--- src/rtl/fifo_wr_arbiter.sv ---
`default_nettype none
`timescale 1ns/1ps
// +------------------------------------------------------------------------+
// | Module   : fifo_wr_arbiter                                             |
// | Purpose  : Round-robin arbiter serialising ALU words / RF bytes to FIFO |
// | Revision : 1.0                                                         |
// +------------------------------------------------------------------------+
module fifo_wr_arbiter #(
    parameter int DW = 8
) (
    input  logic            CLK,
    input  logic            RST,
    input  logic            alu_vld,
    input  logic [2*DW-1:0] alu_data,
    output logic            alu_ack,
    input  logic            rf_vld,
    input  logic [DW-1:0]   rf_data,
    output logic            rf_ack,
    input  logic            wfull,
    output logic [DW-1:0]   wdata,
    output logic            winc,
    output logic            busy
);

    localparam logic [1:0] C_IDLE    = 2'd0;
    localparam logic [1:0] C_WR_LO   = 2'd1;
    localparam logic [1:0] C_WR_HI   = 2'd2;
    localparam logic [1:0] C_WR_BYTE = 2'd3;

    logic [1:0]      r_state;
    logic [1:0]      w_state_nxt;
    logic [2*DW-1:0] r_hold;
    logic            r_last_rf;
    logic            r_alu_ack;
    logic            r_rf_ack;
    logic            w_grant_alu;
    logic            w_grant_rf;
    logic            w_winc;
    logic [DW-1:0]   w_wdata;

    always_ff @(posedge CLK) begin
        if (RST) begin
            r_state <= C_IDLE;
        end else begin
            r_state <= w_state_nxt;
        end
    end

    always_comb begin
        w_state_nxt = r_state;
        w_grant_alu = 1'b0;
        w_grant_rf  = 1'b0;
        w_winc      = (r_state != C_IDLE) && !wfull;
        w_wdata     = '0;
        case (r_state)
            C_IDLE: begin
                // On contention the requester not served last wins.
                if (alu_vld && (!rf_vld || r_last_rf)) begin
                    w_grant_alu = 1'b1;
                    w_state_nxt = C_WR_LO;
                end else if (rf_vld) begin
                    w_grant_rf  = 1'b1;
                    w_state_nxt = C_WR_BYTE;
                end
            end
            C_WR_LO: begin
                w_wdata = r_hold[DW-1:0];
                if (w_winc) w_state_nxt = C_WR_HI;
            end
            C_WR_HI: begin
                w_wdata = r_hold[2*DW-1:DW];
                if (w_winc) w_state_nxt = C_IDLE;
            end
            C_WR_BYTE: begin
                w_wdata = r_hold[DW-1:0];
                if (w_winc) w_state_nxt = C_IDLE;
            end
            default: w_state_nxt = C_IDLE;
        endcase
    end

    always_ff @(posedge CLK) begin
        if (RST) begin
            r_hold    <= '0;
            r_last_rf <= 1'b1;
            r_alu_ack <= 1'b0;
            r_rf_ack  <= 1'b0;
        end else begin
            r_alu_ack <= w_grant_alu;
            r_rf_ack  <= w_grant_rf;
            if (w_grant_alu) begin
                r_hold    <= alu_data;
                r_last_rf <= 1'b0;
            end else if (w_grant_rf) begin
                r_hold[DW-1:0] <= rf_data;
                r_last_rf      <= 1'b1;
            end
        end
    end

    assign alu_ack = r_alu_ack;
    assign rf_ack  = r_rf_ack;
    assign winc    = w_winc;
    assign wdata   = w_wdata;
    assign busy    = (r_state != C_IDLE);

endmodule
`default_nettype wire

--- config.mk ---
export PLATFORM = asap7
export DESIGN_NAME = fifo_wr_arbiter
export DESIGN_NICKNAME = d
export VERILOG_FILES = /design/src/rtl/fifo_wr_arbiter.sv
export SDC_FILE = /design/constraint.sdc
export NUM_CORES = 1
export LEC_CHECK = 0
export BUFFER_PORTS_ARGS = -buffer_cell BUFx2_ASAP7_75t_R
export CAP_MARGIN = 40
export CORE_UTILIZATION = 40
export CORNER = TC
export CTS_BUF_LIST = BUFx8_ASAP7_75t_R
export CTS_CLUSTER_DIAMETER = 10
export CTS_CLUSTER_SIZE = 12
export DETAILED_ROUTE_END_ITERATION = 6
export MAX_ROUTING_LAYER = M5
export PLACE_DENSITY = 0.73
export SYNTH_ARGS = -nofsm -noshare
export SYNTH_HDL_FRONTEND = slang
export SYNTH_SLANG_ARGS = --single-unit
export TNS_END_PERCENT = 10
--- constraint.sdc ---
# times in ps, capacitances in fF
create_clock -name CLK -period 216 [get_ports CLK]
set_input_delay 10.8 -clock CLK [delete_from_list [all_inputs] [get_ports CLK]]
set_output_delay 10.8 -clock CLK [all_outputs]
set_load 2 [all_outputs]
==> results of run 1 <==
-- logic make-up after synthesis --
| kind of cell | count (synthesis) | synth area share (%) |
|---|---|---|
| flops | 21 | 39.6 |
| simple gates | 48 | 29.8 |
| compound gates | 30 | 22.1 |
| buf+inv | 19 | 8.58 |
-- worst max-delay path: cells and delay by family (launching register included) --
kind | cells | cell delay, ps
and+or+nand+nor | 1 | 32
buffers and inverters | 3 | 55
AOI/OAI and AO/OA | 1 | 10
DFF | 1 | 60
-- final cells by class --
| cell class | instances | area share (%) |
|---|---|---|
| Sequential cell | 21 | 28.6 |
| Clock inverter | 1 | 0.204 |
| Multi-Input combinational cell | 78 | 37.8 |
| Inverter | 11 | 2.59 |
| Clock buffer | 3 | 2.45 |
| Timing Repair Buffer | 60 | 22.4 |
| Tap cell | 44 | 5.99 |
-- worst min-delay path by stage --
stage | to | slack [ps] | cells after the start
floorplan | rf_ack | 13 | 1
global placement | rf_ack | 40 | 2
detailed placement | rf_ack | 40 | 2
CTS | r_state[1] | 2 | 2
global route | r_state[1] | 2 | 2
finish | r_state[1] | 2 | 2
-- metrics by stage --
stage	setup slack [ps]	power [µW]
floorplan	-0.222	242
global placement	0.842	262
detailed placement	-2.16	264
CTS	-2.07	358
global route	-4.14	373
finish	2.32	362
-- power by group through the flow --
| stage | clock network (µW) | logic [µW] | registers (µW) |
|---|---|---|---|
| finish | 84.4 | 126 | 152 |
| global route | 89.1 | 131 | 152 |
| CTS | 85.0 | 121 | 152 |
| detailed placement | 0 | 109 | 155 |
| global placement | 0 | 107 | 155 |
| floorplan | 0 | 88.6 | 154 |
-- timing repair --
action,4_1_cts,5_1_grt
resized for setup,11,5
pin swaps,2,3
hold endpoints to repair,9,0
hold buffers,9,0
setup buffers,4,2
endpoints found under the setup margin,11,8
-- cell usage after synthesis --
| library cell | instances | area (µm²) |
|---|---|---|
| AND4x2 | 5 | 0.583 |
| OA21x2 | 2 | 0.204 |
| OAI22x1 | 3 | 0.437 |
| INVx1 | 11 | 0.481 |
| OAI21x1 | 6 | 0.700 |
| BUFx4f | 2 | 0.233 |
| AND2x2 | 5 | 0.437 |
| OR2x2 | 3 | 0.262 |
| AO21x1 | 6 | 0.525 |
| BUFx3 | 2 | 0.175 |
| OA211x2 | 9 | 1.05 |
| AND2x4 | 1 | 0.146 |
| NAND3x2 | 1 | 0.292 |
| BUFx6f | 2 | 0.292 |
| NAND2x1 | 16 | 1.40 |
| BUFx2 | 2 | 0.146 |
| OR3x1 | 15 | 1.31 |
| AO32x1 | 3 | 0.350 |
| DFFHQNx1 | 21 | 6.12 |
| AO221x1 | 1 | 0.146 |
| AND3x1 | 2 | 0.175 |
-- sequential cells by signal, indices dropped and copies added (netlist names) --
| signal | count |
|---|---|
| alu_ack | 1 |
| r_hold | 16 |
| r_last_rf | 1 |
| r_state | 2 |
| rf_ack | 1 |
-- layer usage --
metal / wire length [µm] / vias to the layer above
M1: - / 523
M2: 120 / 631
M3: 151 / 71
M4: 31 / 24
M5: 22 / 0
M6: 0 / 0
M7: 0 / -
==> results.toml, run 1 <==
[clock_tree]
root_buffer = "BUFx8"
cts_sinks = 21
cts-buffers-inserted = 3
insertion_delay_ps = 44
cts.clk_slew.worst_paths_ps = 16
cts_tree = "built"
cts.path.max_buffers = 2
cts_max_level = 1

[placed_design]
post-place-cells = 199
portBuffers = 40
gp_congestion = 0.554
dp_hpwl_um = 250
placed_area_um2 = 19.3

[power]
p_leak_uw = 0.0186
p_per_area_nw_per_um2 = 16900
combPwrFrac_pct = 34.7
intPower_uw = 255
ir_drop_uv = 5040
switchingPower_uw = 107
p_clk_share_pct = 23.3
seqPwrFrac_pct = 41.9
p_sw_share_pct = 29.5

[grt]
grt_first_pass_wirelength_um = 546
use_m4_pct = 2.70
use_m3_pct = 12.4
grt_pass1_vias = 1294
globalRoute.totalOverflow = 0
grt_max_degree = 20
use_m2_pct = 13.0
busiest_layer = "M2"
grt_use_total_pct = 8.22

[drt]
dr.pass1.iters = 2
wl_per_cell_um = 1.50
wl_um = 326
drc_errors = 0
ant_nets = 0
vias = 1249
drtIter0Drc = 24
avgViaCountPerCell = 5.73

[sta]
final-setup-viol-count = 0
worst_clock_skew_ps = 1.60
maxSlewViolCount = 0
period_needed_ps = 214
fmax_mhz = 4680
fin_setup_tns_ps = 0
finalHoldViolations = 0
rsz0062_at_grt = "yes"
whs_ps = 2.15
worst_slew_pin_slew_ps = 118
slew_headroom_pct = 63.1
post-route-period-util_pct = 98.9

[synthesis]
avgSynthCellArea_um2 = 0.131
synthDistinctLibCells = 21
syn_nets = 147
yosysWarnings = 1
yosysSeqAreaShare_pct = 39.6
syn-instance-count = 118
yosys_register_bits = 21
synth_area_um2 = 15.5

[layout]
ff_latch_area_um2 = 6.12
fillCellCount = 194
diodes = 0
final_cell_mix = "42 x BUFx2, 21 x DFFHQNx1, 15 x OR3x1, 15 x NAND2x1, 15 x BUFx3"
layout_commonest_cell = "BUFx2"
fin_cells = 218
fin_area_um2 = 21.4
final_util_pct = 58.6
area_delta_synth_final_pct = 38.6
layout-drive-gt1-share_pct = 53.4
multi_input_area_um2 = 8.09
nets = 204

[floorplanning]
coreArea_um2 = 36.6
die_area_um2 = 67.5
die-width_um = 8.22
die_y_um = 8.22
initial_utilization_pct = 42.3
io_pins = 41
rows = 22

[worst_setup_path]
slowest_stage = "DFFHQNx1"
cp_max_fo = 6
path_class = "register to output pin"
startpoint = "r_state[0]"
crit_path_start_kind = "register"
slowest_delay_ps = 60
cp_cell_sequence = "BUFx6f -> INVx5 -> OR3x1 -> OAI21x1 -> BUFx3"
cp.arrival_ps = 203
r2r_start = "r_state[0]"
critPathCaptureType = "output pin"
r2r_slack_ps = 10
crit_end = "wdata[3]"
worst_ep_required_time_ps = 205
rr_worst_depth = 5
critical_path.reg2reg.endpoint = "r_hold[13]"

[worst_hold_path]
hold_path_class = "input pin to register"
min_from = "wfull"

[status]
status = "finished, final reports clean"

[job]
cap_violations = 0
Note: power is estimated with default switching activity, not from simulation.
==> run 2, diff against run 1 <==
--- a/config.mk
+++ b/config.mk
@@ -13,6 +13,7 @@
 export CTS_CLUSTER_DIAMETER = 10
 export CTS_CLUSTER_SIZE = 12
 export DETAILED_ROUTE_END_ITERATION = 6
+export HOLD_SLACK_MARGIN = 12.0
 export MAX_ROUTING_LAYER = M5
 export PLACE_DENSITY = 0.73
 export SYNTH_ARGS = -nofsm -noshare
==> run 2 against run 1 <==
Net effect:
- combinational power about the same
- via count grew 4.4%
- critical endpoint unchanged
- worst hold slack improved by 10 ps
- critical path depth unchanged
- register-to-register slack barely moved
- clock power hardly changed
==> results.toml, run 2 (synthesis results as in run 1) <==
[clock_tree]
cts_tree = "built"
root_buffer = "BUFx8"
insertion_delay_ps = 45
cts-buffers-inserted = 3
cts_sinks = 21
cts_max_level = 1
cts.path.max_buffers = 2
cts.clk_slew.worst_paths_ps = 16

[drt]
drtIter0Drc = 23
dr_wl_m3_um = 166
vias = 1304
ant_nets = 0
m2_length_um = 128
wl_per_cell_um = 1.48
drc_errors = 0
wl_m4_um = 25
dr.pass1.iters = 2
avgViaCountPerCell = 5.69
wl_um = 340

[layout]
layout_commonest_cell = "BUFx2"
final_cell_mix = "53 x BUFx2, 21 x DFFHQNx1, 15 x OR3x1, 15 x NAND2x1, 15 x BUFx3"
nets = 215
area_delta_synth_final_pct = 43.7
diodes = 0
final_util_pct = 60.8
fin_area_um2 = 22.2
largest_reg_flops = 16
layout-drive-gt1-share_pct = 56.2
reg.largest.list = "r_hold: 16 flops, r_state: 2 flops"
regMostFlops = "r_hold"

[grt]
grt_pass1_vias = 1347
grt_use_total_pct = 8.46
grt_max_degree = 20
grt_first_pass_wirelength_um = 562
globalRoute.totalOverflow = 0

[worst_setup_path]
worst_ep_required_time_ps = 205
path_class = "register to output pin"
critPathCaptureType = "output pin"
cp.arrival_ps = 204
cp_max_fo = 6
crit_path_start_kind = "register"
r2r_slack_ps = 9

[job]
cap_violations = 0

[sta]
rsz0062_at_grt = "yes"
fmax_mhz = 4650
period_needed_ps = 215
finalHoldViolations = 0
slew_headroom_pct = 63.2
worst_clock_skew_ps = 1.84
post-route-period-util_pct = 99.5
maxSlewViolCount = 0
worst_slew_pin_slew_ps = 118
final-setup-viol-count = 0

[placed_design]
placed_area_um2 = 19.3
gp_congestion = 0.554
dp_hpwl_um = 250
portBuffers = 40

[power]
p_leak_uw = 0.0194
p_per_area_nw_per_um2 = 16400
ir_drop_uv = 5040

[worst_hold_path]
hold_path_class = "input pin to register"

[floorplanning]
rows = 22
io_pins = 41
die_y_um = 8.22
coreArea_um2 = 36.6
die-width_um = 8.22
initial_utilization_pct = 42.3
die_area_um2 = 67.5

[status]
status = "finished, final reports clean"
run 2: changes by cell type in the layout (fill, tap and decap cells not counted):
cell / before / now
BUFx2: 42 / 53
run 2: metal layers:
layer | vias up | global-route usage [%] | part of all wire, %
M1 | 545 | - | -
M2 | 669 | 13.3 | 38
M3 | 66 | 13.3 | 49
M4 | 24 | 2.33 | 7.4
M5 | 0 | 2.71 | 5.9
M6 | 0 | - | 0
M7 | - | - | 0
run 2: final cells by class:
type / count / area, µm²
clock inverter: 1 / 0.0437
timing repair buffer: 71 / 5.61
sequential: 21 / 6.12
tap: 44 / 1.28
fill: 193 / 14.3
clock buffer: 3 / 0.525
multi-input combinational: 78 / 8.09
inverter: 11 / 0.554
run 2: what timing repair did:
action	4_1_cts	5_1_grt
pin swaps	2	3
hold buffers	20	0
setup buffers	4	2
endpoints found under the setup margin	11	8
endpoints found under the hold margin	19	0
resized for setup	11	5
run 2: path summary, 6_finish.rpt:
kind | cells past startpoint | endpoint | start
max | 5 | wdata[3] | r_state[0]
min | 3 | r_hold[3] | rf_data[3]
max reg2reg | 5 | r_hold[13] | r_state[0]
min reg2reg | 2 | r_hold[7] | r_hold[7]
run 2: worst max-delay path, cell delays in order (launching register included):
cell and delay (ps):
DFFHQNx1 60, BUFx6f 25, INVx5 9, OR3x1 32, OAI21x1 10, BUFx3 21
run 2: metrics by stage:
step / hold slack [ps] / total power [µW] / std cells / setup slack [ps] / setup TNS (ps)
CTS: 12.3 / 361 / 227 / -2.07 / -5.24
finish: 12.1 / 365 / 229 / 0.993 / 0
global route: 12.5 / 376 / 229 / -4.62 / -28.9
floorplan: 12.7 / 242 / 118 / -0.222 / -0.543
global placement: 39.7 / 262 / 199 / 0.842 / 0
detailed placement: 40.2 / 264 / 199 / -2.16 / -8.98
run 2: power by group:
group / switching, µW / internal [µW] / leakage [µW]
clock network: 36.1 / 48.2 / 0.000742
logic: 59.7 / 69.7 / 0.0139
registers: 12.0 / 140 / 0.00473
total: 108 / 258 / 0.0194
